`config.mk`:
```
export PLATFORM = ihp-sg13g2
export DESIGN_NAME = vga_scan_timer
export DESIGN_NICKNAME = d
export VERILOG_FILES = /design/src/rtl/vga_scan_timer.sv
export SDC_FILE = /design/constraint.sdc
export NUM_CORES = 1
export LEC_CHECK = 0
export BUFFER_PORTS_ARGS = -buffer_cell sg13g2_buf_4
export CORE_UTILIZATION = 58
export CTS_BUF_LIST = sg13g2_buf_16
export CTS_CLUSTER_SIZE = 8
export DETAILED_ROUTE_END_ITERATION = 10
export PLACE_DENSITY_LB_ADDON = 0.25
export SYNTH_ARGS = -nofsm -noshare
export SYNTH_HDL_FRONTEND = slang
export SYNTH_SLANG_ARGS = --single-unit
```
`constraint.sdc`:
```
create_clock -name clk -period 1.3 [get_ports clk]
set_input_delay 0.065 -clock clk [delete_from_list [all_inputs] [get_ports clk]]
set_output_delay 0.065 -clock clk [all_outputs]
set_load 0.05 [all_outputs]
```
`src/rtl/vga_scan_timer.sv`:
```
// vga_scan_timer
//   Free-running raster timing generator for the baby VGA peripheral. It runs
//   1024x768@60 at one clock per pixel from the 64 MHz system clock. The
//   framebuffer is 32x16 cells, and each cell is 32 clocks wide and ROW_LINES
//   lines tall.
//
// Ports
//   clk        system clock (one pixel per clock)
//   rst_n      asynchronous active-low reset
//   cli        interrupt clear pulse, sampled on the clk edge
//   x_pos[4:0] cell column (h_count[9:5] inside the active line, else 0)
//   y_pos[3:0] cell row (held at 0 through vertical blanking)
//   hsync      horizontal sync, active low
//   vsync      vertical sync, active low
//   blank      high outside the active area
//   counter    framebuffer read phase, h_count[2:0]
//   interrupt  once-per-frame interrupt, sticky until cleared by cli
module vga_scan_timer #(
  parameter int H_ACTIVE  = 1024,
  parameter int H_FRONT   = 24,
  parameter int H_SYNC    = 136,
  parameter int H_BACK    = 160,
  parameter int V_ACTIVE  = 768,
  parameter int V_FRONT   = 3,
  parameter int V_SYNC    = 6,
  parameter int V_BACK    = 29,
  parameter int ROW_LINES = 48
) (
  input  logic       clk,
  input  logic       rst_n,
  input  logic       cli,
  output logic [4:0] x_pos,
  output logic [3:0] y_pos,
  output logic       hsync,
  output logic       vsync,
  output logic       blank,
  output logic [2:0] counter,
  output logic       interrupt
);

  localparam int H_TOTAL = H_ACTIVE + H_FRONT + H_SYNC + H_BACK;
  localparam int V_TOTAL = V_ACTIVE + V_FRONT + V_SYNC + V_BACK;

  localparam logic [10:0] H_ACT_END  = 11'(H_ACTIVE);
  localparam logic [10:0] H_SYNC_BEG = 11'(H_ACTIVE + H_FRONT);
  localparam logic [10:0] H_SYNC_END = 11'(H_ACTIVE + H_FRONT + H_SYNC);
  localparam logic [10:0] H_LAST     = 11'(H_TOTAL - 1);

  localparam logic [9:0]  V_ACT_END  = 10'(V_ACTIVE);
  localparam logic [9:0]  V_ACT_LAST = 10'(V_ACTIVE - 1);
  localparam logic [9:0]  V_SYNC_BEG = 10'(V_ACTIVE + V_FRONT);
  localparam logic [9:0]  V_SYNC_END = 10'(V_ACTIVE + V_FRONT + V_SYNC);
  localparam logic [9:0]  V_LAST     = 10'(V_TOTAL - 1);

  localparam logic [5:0]  ROW_LAST   = 6'(ROW_LINES - 1);

  logic [10:0] h_count;
  logic [9:0]  v_count;
  logic [5:0]  line_in_row;
  logic [3:0]  row;
  logic        irq;

  logic line_end;
  logic irq_set;

  assign line_end = (h_count == H_LAST);

  // The set is decoded one clock early (last clock of the last active line)
  // so that irq is already high in the cycle where h_count==0 and
  // v_count==V_ACTIVE, the first cycle of the vertical front porch.
  assign irq_set = line_end && (v_count == V_ACT_LAST);

  // NOTE: sequential state uses non-blocking assignments so every register
  // samples the pre-edge values of the others, independent of statement order.
  always_ff @(posedge clk or negedge rst_n) begin
    if (!rst_n) begin
      h_count     <= '0;
      v_count     <= '0;
      line_in_row <= '0;
      row         <= '0;
      irq         <= 1'b0;
    end else begin
      h_count <= line_end ? '0 : h_count + 11'd1;

      if (line_end) begin
        v_count <= (v_count == V_LAST) ? '0 : v_count + 10'd1;

        // Cell row tracking only moves during active lines; it holds at 0
        // through vertical blanking so the framebuffer pre-addresses row 0.
        if (v_count == V_ACT_LAST) begin
          line_in_row <= '0;
          row         <= '0;
        end else if (v_count < V_ACT_END) begin
          if (line_in_row == ROW_LAST) begin
            line_in_row <= '0;
            row         <= row + 4'd1;
          end else begin
            line_in_row <= line_in_row + 6'd1;
          end
        end
      end

      // Set has priority over a simultaneous clear.
      if (irq_set) begin
        irq <= 1'b1;
      end else if (cli) begin
        irq <= 1'b0;
      end
    end
  end

  // Outputs decode from registered state only.
  assign x_pos     = (h_count < H_ACT_END) ? h_count[9:5] : 5'd0;
  assign y_pos     = row;
  assign hsync     = !((h_count >= H_SYNC_BEG) && (h_count < H_SYNC_END));
  assign vsync     = !((v_count >= V_SYNC_BEG) && (v_count < V_SYNC_END));
  assign blank     = (h_count >= H_ACT_END) || (v_count >= V_ACT_END);
  assign counter   = h_count[2:0];
  assign interrupt = irq;

endmodule

```
## Word level (Yosys, flattened, before mapping)

Index checks and enable logic that the tools add are counted.

| word-level totals | value |
|---|---|
| bits in registers | 32 |
| input bits | 3 |
| output and inout port bits | 16 |

| cells by class | value |
|---|---|
| $add $sub $neg | 4 |
| magnitude comparators | 8 |
| eq/ne operators | 4 |
| multiplexer cells | 11 |
| reductions and logical operators | 11 |

Operators by type and width:

| operator | number |
|---|---|
| $ge 11x11->1 const B | 2 |
| $lt 11x11->1 const B | 2 |
| $eq 10x10->1 const B | 2 |
| $ge 10x10->1 const B | 2 |
| $lt 10x10->1 const B | 2 |
| $mux 6 | 3 |
| $mux 4 | 3 |
| $add 11x1->11 const B | 1 |
| $eq 11x11->1 const B | 1 |
| $mux 11 | 1 |
| $add 10x1->10 const B | 1 |
| $mux 10 | 1 |
| $add 6x1->6 const B | 1 |
| $eq 6x6->1 const B | 1 |
| $reduce_bool 2->1 | 3 |
| $mux 5 | 1 |
| $add 4x1->4 const B | 1 |
| $logic_and 1x1->1 | 3 |
| $reduce_and 3->1 | 1 |
| $logic_not 1->1 | 2 |
| $mux 1 | 2 |
| $reduce_and 2->1 | 1 |
| $logic_or 1x1->1 | 1 |

## Longest topological paths before layout

Gate-level depths: netlist of run 1.

| depth | value |
|---|---|
| word-level depth | 4 |
| depth in mapped cells | 7 |
| depth with buffers taken out | 5 |

## Least setup slack after synthesis of run 1

OpenSTA, ideal clock, no wires.

| timing | value |
|---|---|
| path type | flip-flop to flip-flop |
| start | register h_count[0] |
| end | register line_in_row[3] |
| library setup time | 0.123 ns |
| arrival | 1.053 ns |
| required time | 1.177 ns |
| path slack | 0.123 ns |
| cell stages (with the launch flop) | 8 |
| buffers on the path | 2 |
| path through | dfrbpq_1 and4_2 and3_1 buf_8 nand3_1 buf_4 or3_1 a21oi_1 |

| on the way | value |
|---|---|
| longest elaborated chain between the ends | 2 |

Ends and longest elaborated chain:

| what | line | source |
|---|---|---|
| from (decl) | 57 | `logic [10:0] h_count;` |
| from (signal assigned) | 83 | `h_count <= line_end ? '0 : h_count + 11'd1;` |
| $eq 11x11->1 | 66 | `assign line_end = (h_count == H_LAST);` |
| $reduce_and 2->1 (no line) | - |  |
| to (signal assigned) | 98 | `line_in_row <= line_in_row + 6'd1;` |
| to (decl) | 59 | `logic [5:0] line_in_row;` |

No other way between the ends.
A chain may end at the register's enable or synchronous reset.

## Final worst setup path of run 1

| timing | value |
|---|---|
| start | register h_count[3] |
| end | register row[0], in the netlist y_pos[0] |

| on the way | value |
|---|---|
| longest elaborated chain between the ends | 2 |

Ends and longest elaborated chain:

| what | line | source |
|---|---|---|
| $eq 11x11->1 | 66 |  |
| $reduce_and 3->1 (no line) | - |  |
| to (signal assigned) | 96 | `row <= row + 4'd1;` |
| to (decl) | 60 | `logic [3:0] row;` |

No other way between the ends.

==> results of run 1 <==
==> area by class of cell <==
cell class / count / area share
Multi-Input combinational cell: 134 / 0.3502
Clock buffer: 9 / 0.1052
Inverter: 8 / 0.01122
Sequential cell: 32 / 0.4039
Timing Repair Buffer: 49 / 0.1295
==> per-layer routing <==
metal,part of all wire,wire length [µm],vias up
Metal1,-,-,758
Metal2,0.51,2590,672
Metal3,0.44,2247,48
Metal4,0.045,230,0
Metal5,0,0,-
==> logic make-up after synthesis <==
group / synth area share
AO/OA/AOI/OAI: 0.08046
XOR/XNOR: 0.07574
buffers and inverters: 0.04556
flip-flops: 0.5112
multiplexers: 0.005917
AND/OR/NAND/NOR: 0.2811
==> flip-flops by register name, indices dropped and copies added, names as in the netlist <==
signal,count
interrupt,1
y_pos,4
line_in_row,6
h_count,11
v_count,10
==> through the flow <==
step | hold WS, ns | setup WS, ns | power (µW) | utilization | std cells
5_1_grt | 0.09523 | 0.009326 | 2728 | 0.7922 | 232
3_3_place_gp | 0.2683 | 0.09868 | 1350 | 0.6970 | 217
3_5_place_dp | 0.2666 | 0.008828 | 1351 | 0.6970 | 217
2_1_floorplan | 0.1620 | 0.1234 | 1333 | - | 183
6_report | 0.1057 | 0.08800 | 2673 | 0.7922 | 232
4_1_cts | 0.09630 | 0.003395 | 2691 | 0.7804 | 226
==> power groups by stage <==
| stage | clock [µW] | combinational [µW] | sequential (µW) |
|---|---|---|---|
| after floorplan | 0 | 0.513 | 1330 |
| after detailed placement | 0 | 18.7 | 1330 |
| final | 1330 | 18.1 | 1320 |
| after CTS | 1350 | 18.6 | 1320 |
| after global routing | 1390 | 20.4 | 1320 |
| after global placement | 0 | 18.1 | 1330 |
==> worst max-delay path by stage <==
stage	start	endpoint	slack, ns	depth (start not counted)
final	h_count[3]	y_pos[0]	0.09	7
after detailed placement	h_count[3]	line_in_row[5]	0.009	5
after CTS	h_count[3]	line_in_row[5]	0.003	5
after global placement	h_count[3]	y_pos[2]	0.1	6
after global routing	v_count[1]	line_in_row[5]	0.009	7
after floorplan	h_count[0]	line_in_row[3]	0.12	7
==> Yosys cell counts (all sizes together) <==
cell type / number
a21oi: 5
a22oi: 1
and2: 8
and3: 2
and4: 2
buf: 9
dfrbpq: 32
inv: 8
mux2: 1
nand2: 16
nand2b: 6
nand3: 13
nand3b: 2
nand4: 10
nor2: 10
nor2b: 8
nor3: 4
nor4: 5
o21ai: 21
or3: 2
or4: 2
xnor2: 12
xor2: 4
==> repair_timing <==
item	4_1_cts	5_1_grt
resized for setup	0	4
hold endpoints to repair	0	0
endpoints found under the setup margin	0	15
setup buffers	0	6
==> parameters.txt, run 1 <==
Parameter                              Value

CTS
  Total clock buffers created by CTS    9
  CTS max path bufs    2
  Later-pin clock latency in the skew report    approximately 0.16 ns
  Number of H-tree branching levels    3
  Clk sinks    32
  CTS clk-pin slew, worst paths    roughly 0.02 ns
  Clock root buffer master    sg13g2_buf_16
  CTS tree    built
  Number of buffers added to fix hold violations after cts    0

GRT
  Total routing resource utilization after global routing    0.06669
  Metal2 usage in global routing    0.1648
  First-pass GRT wire length    8395 µm
  Number of global-route vias before repair    around 1500
  Metal4 Usage GRT    0.004659
  Maximum number of pins on one net before global-route repair    9
  Antenna violations before repair    0
  Grt ovf    0
  GRT Metal3 Usage    0.1050
  Gr busiest metal    Metal2

Worst setup path
  Reg-to-reg critical path endpoint    y_pos[0]
  Maximum net fanout on the critical path    7
  List of cells traversed by the critical path    and4_2, and3_2, nand3_1, buf_2, buf_1, o21ai_1, o21ai_1
  Critical path type    flop to flop
  Setup crit start kind    flop
  Internal reg-to-reg setup slack    slightly below 0.09 ns
  Reg2reg path depth    7
  Slowest CP cell    sg13g2_and4_2
  Kind of end point of the critical path    flop
  Data arrival, critical path    between 1 and 1.5 ns
  Slowest stage delay, CP    about 0.22 ns
  Worst path bufs/invs    2
  Cell class contributing the biggest share of worst-path delay    simple AND/OR/NAND/NOR gates
  Cell mode on critical path    sg13g2_o21ai_1
  Critical path required time    ~1.3 ns
  Critical register-to-register path startpoint    h_count[3]

Placement
  IO Port Bufs    18
  Final weighted congestion of routability-driven global placement    0.4559
  Placed cell areas    3415 µm²
  Estimated wirelength of the detail-placed design    approximately 3700 µm

Power and ir drop
  Switching power summed over all nets    343.1 µW
  Fraction of power spent switching nets    0.1283
  Sequential Power Share    0.495
  Ratio of total power to cell area    about 690 nW/µm²
  Comb pwr share    0.007
  Clock power share    0.498
  Standby leakage power    slightly below 0.1 µW
  Worst vdd ir    slightly below 0.008 V
  Int Power    2330 µW

STA
  Final period util    0.9323
  Worst Clk Skew    0.005219 ns
  Pins over their fanout limit    0
  Final count of negative-setup-slack endpoints    0
  Fin Setup TNS    0 ns
  Max Clk Rate    825.1 MHz
  Number of slew-limit violations in the final report    0
  Count of final hold-check violations    0
  Setup repair after global routing missed its margin    false
  Worst-margin pin slew    about 0.25 ns
  Minimum clock period    1.212 ns
  Slew headroom    0.8998

Final layout
  Final net count    between 200 and 250
  Top library cells by usage in the layout, fill and taps aside    sg13g2_dfrbpq_1 (32), sg13g2_buf_1 (25), sg13g2_o21ai_1 (21), sg13g2_buf_4 (19), sg13g2_nand2_1 (16)
  Count of filler cells inserted in the layout    roughly 180
  Area of all placed cells without fillers    roughly 3900 µm²
  Proportion of layout cells with a drive suffix above 1    0.1638
  Area Growth Syn to Fin    26.57%
  Area taken by multi-input logic gates    1359 µm²
  Sequential standard cell area    roughly 1600 µm²
  Leading cell type in the layout, fill and taps excluded    sg13g2_dfrbpq_1
  Number of antenna cells inserted    0

Route
  ANT nets after route    0
  First-pass iteration count of the detailed router    4
  Number of design rule violations left after detail routing    0
  Via count    1478
  Iteration-0 DRC count of the detailed router    78
  Via density    ~6.4
  Per-cell routed wire length    ~22 µm
  Detailed-route wire length    a little over 5000 µm

Die
  Tapcell count    0
  Die footprint    between 10000 and 15000 µm²
  DIE WIDTH    approximately 110 µm
  Number of ports placed on the die boundary    19
  Chip height    about 110 µm
  Floorplan row count    18
  Initial core utilization    0.6259
  Placeable core region    approximately 5000 µm²

Logic synthesis
  Seq cells post-synth    32
  Most area-hungry cell type in the Yosys netlist    sg13g2_dfrbpq_1
  Post-synthesis area per instance    ~17 µm²
  Mapped cell area    a little over 3000 µm²
  Yosys warning total    1
  Fraction of synthesized cell area taken by the top area cell type    0.5112
  Distinct cell type count after synthesis    29
  Syn nets    about 190
  Synthesized netlist cell count    about 180
  Top post-synthesis cells by area    sg13g2_dfrbpq_1 (51%), sg13g2_o21ai_1 (6.2%), sg13g2_xnor2_1 (5.7%)
  Fraction of the yosys area taken by sequential cells    0.5112

Min path
  Class of the worst hold path    input pin to asynchronous set/reset pin

Run
  Max Cap Viol    0

Outcome
  Status    complete, no violations
Power figures use the tool's default switching activity.
==> run 2: changes to the inputs <==
Settings changed: CORE_UTILIZATION 58 to 50, REMOVE_ABC_BUFFERS set to 1.
==> run 2 against run 1 <==
Effect of this change: clock skew down 0.0030 ns; clock power about the same; final cell count shrank 0.86%.
==> parameters.txt, run 2 (synthesis results as in run 1) <==
Parameter                              Value

Worst setup path
  Slowest CP cell    sg13g2_and4_2
  Data arrival, critical path    1.23 ns (-0.02 ns)
  Reg2reg path depth    6 (-1)
  Critical path required time    1.33 ns (about the same)
  Internal reg-to-reg setup slack    0.1 ns (about the same)
  Critical register-to-register path startpoint    h_count[3]
  Slowest stage delay, CP    0.22 ns (about the same)
  Critical path type    flop to flop
  Kind of end point of the critical path    flop
  Setup crit start kind    flop
  Worst path bufs/invs    1 (-1)
  List of cells traversed by the critical path    and4_2, and3_1, nand3_1, buf_1, or3_1, a21oi_1
  Maximum net fanout on the critical path    5 (-2)
  Reg-to-reg critical path endpoint    line_in_row[3]
  Cell class contributing the biggest share of worst-path delay    simple AND/OR/NAND/NOR gates

Final layout
  Count of filler cells inserted in the layout    305 (+71%)
  Top library cells by usage in the layout, fill and taps aside    sg13g2_dfrbpq_1 (32), sg13g2_buf_1 (26), sg13g2_o21ai_1 (21), sg13g2_buf_4 (19), sg13g2_nand2_1 (16)
  Registers with the most flip-flops    h_count: 11 flops, v_count: 10 flops, line_in_row: 6 flops
  Post-route core utilization    0.6593 (-0.1330)
  Register bank with the most flops    h_count
  Final net count    235 (-0.84%)
  Area of all placed cells without fillers    3876 µm² (-0.14%)
  Number of antenna cells inserted    0 (unchanged)
  Leading cell type in the layout, fill and taps excluded    sg13g2_dfrbpq_1
  Final instance count without filler cells    230 (-0.86%)
  Area Growth Syn to Fin    26.39%
  Proportion of layout cells with a drive suffix above 1    0.1565 (-0.007271)
  Flip-flop count of the largest register after layout    11 (unchanged)

Power and ir drop
  Overall power after layout    2679 µW (+0.21%)
  Sequential Power Share    0.494 (about the same)
  Switching power summed over all nets    347.7 µW (+1.3%)
  Clock power share    0.499 (about the same)
  Standby leakage power    0.1509 µW (+53%)
  Comb pwr share    0.007 (about the same)
  Int Power    2331 µW (about the same)
  Ratio of total power to cell area    691.2 nW/µm² (+0.35%)
  Worst vdd ir    0.004271 V (-45%)
  Fraction of power spent switching nets    0.1298 (+0.001434)

Route
  Per-cell routed wire length    22.23 µm (+1.8%)
  First-pass iteration count of the detailed router    4 (unchanged)
  ANT nets after route    0 (unchanged)
  Detailed-route wire length    5114 µm (+0.91%)
  Metal2 layer wirelength in the final routing    3104 µm (+20%)
  Via count    1418 (-4.1%)
  Metal3 wirelength from detailed routing    1953 µm (-13%)
  WL Metal4    56 µm (-76%)
  Via density    6.165 (-3.2%)
  Number of design rule violations left after detail routing    0 (unchanged)
  Iteration-0 DRC count of the detailed router    109 (+40%)

CTS
  CTS clk-pin slew, worst paths    0.02 ns (about the same)
  Clk sinks    32 (unchanged)
  Total clock buffers created by CTS    9 (unchanged)
  Number of buffers added to fix hold violations after cts    0 (unchanged)
  CTS tree    built
  Later-pin clock latency in the skew report    0.16 ns (about the same)
  Clock root buffer master    sg13g2_buf_16
  Number of H-tree branching levels    3 (unchanged)
  CTS max path bufs    2 (unchanged)

STA
  Number of slew-limit violations in the final report    0 (unchanged)
  Max Clk Rate    831.4 MHz (+0.76%)
  Final count of negative-setup-slack endpoints    0 (unchanged)
  Count of final hold-check violations    0 (unchanged)
  Worst Clk Skew    0.002255 ns (-0.002964 ns)
  Worst-margin pin slew    0.2140 ns (-0.03720 ns)
  Final period util    0.9253 (-0.007042)
  Pins over their fanout limit    0 (unchanged)
  Slew headroom    0.9147 (+0.01484)
  Worst Setup Slack, final    0.09715 ns (+0.009155 ns)
  Minimum clock period    1.203 ns (-0.009155 ns)

Run
  Max Cap Viol    0 (unchanged)

GRT
  Number of global-route vias before repair    1466 (+0.34%)
  Total routing resource utilization after global routing    0.06276 (-0.003929)
  First-pass GRT wire length    8877 µm (+5.7%)
  Maximum number of pins on one net before global-route repair    9 (unchanged)
  Antenna violations before repair    0 (unchanged)
  Grt ovf    0 (unchanged)

Die
  Floorplan row count    20 (+2)
  Die footprint    12840 µm² (+11%)
  Number of ports placed on the die boundary    19 (unchanged)
  Initial core utilization    0.5216 (-0.1043)
  DIE WIDTH    113.3 µm (+5.2%)
  Chip height    113.3 µm (+5.2%)
  Tapcell count    0 (unchanged)
  Placeable core region    5879 µm² (+20%)

Outcome
  Status    complete, no violations

Placement
  Total instance count after detailed placement    217 (unchanged)
  IO Port Bufs    18 (unchanged)
  Estimated wirelength of the detail-placed design    3950 µm (+6.2%)
  Final weighted congestion of routability-driven global placement    0.4693 (+2.9%)
  Setup WS pre-CTS    -0.001025 ns (-0.009853 ns)
  Placed cell areas    3417 µm² (about the same)

Min path
  Class of the worst hold path    input pin to asynchronous set/reset pin
[run 2: worst max path at each step]
stage                           endpoint  startpoint  depth (start not counted)  slack [ns]
after floorplan                 y_pos[1]  h_count[0]                          5       -0.27
after global placement    line_in_row[4]  h_count[3]                          5        0.06
after detailed placement  line_in_row[5]  h_count[3]                          5      -0.001
after CTS                 line_in_row[3]  h_count[3]                          6        0.08
after global routing      line_in_row[5]  v_count[1]                          7       -0.01
final                     line_in_row[3]  h_count[3]                          6         0.1
[run 2: through the flow]
step | hold WS (ns) | TNS (ns)
floorplan | 0.1620 | -2.261
global placement | 0.2677 | 0
detailed placement | 0.2695 | -0.001025
CTS | 0.1020 | 0
global route | 0.09598 | -0.01385
finish | 0.1090 | 0
[run 2: layout make-up]
type | instances | area (µm²) | share of cell area
clock buffer | 9 | 408.2 | 0.1053
inverter | 8 | 43.55 | 0.01124
multi-input combinational | 134 | 1374 | 0.3544
sequential | 32 | 1568 | 0.4045
timing repair buffer | 47 | 482.6 | 0.1245
[run 2: repair_timing]
action                     in CTS  in global routing
gates resized for setup         0                  2
setup endpoints to repair       2                  8
pin swaps                       0                  1
setup buffers                   2                  2
[run 2: worst reg2reg max path, stage delays in order (launching register included)]
cell,delay [ns]
sg13g2_dfrbpq_1,0.19
sg13g2_and4_2,0.22
sg13g2_and3_1,0.14
sg13g2_nand3_1,0.15
sg13g2_buf_1,0.15
sg13g2_or3_1,0.15
sg13g2_a21oi_1,0.08
[run 2: routing by layer]
metal / track usage / share of wire
Metal2: 0.1764 / 0.61
Metal3: 0.08541 / 0.38
Metal4: 0.0007570 / 0.011
Metal5: 0 / 0
[run 2: power groups by stage]
stage                     Sequential (µW)  Clock, µW  Combinational, µW
after CTS                            1320       1350               19.7
after detailed placement             1330          0               19.7
after global placement               1330          0               19.0
after global routing                 1320       1400               21.1
after floorplan                      1330          0              0.511
final                                1320       1340               19.0
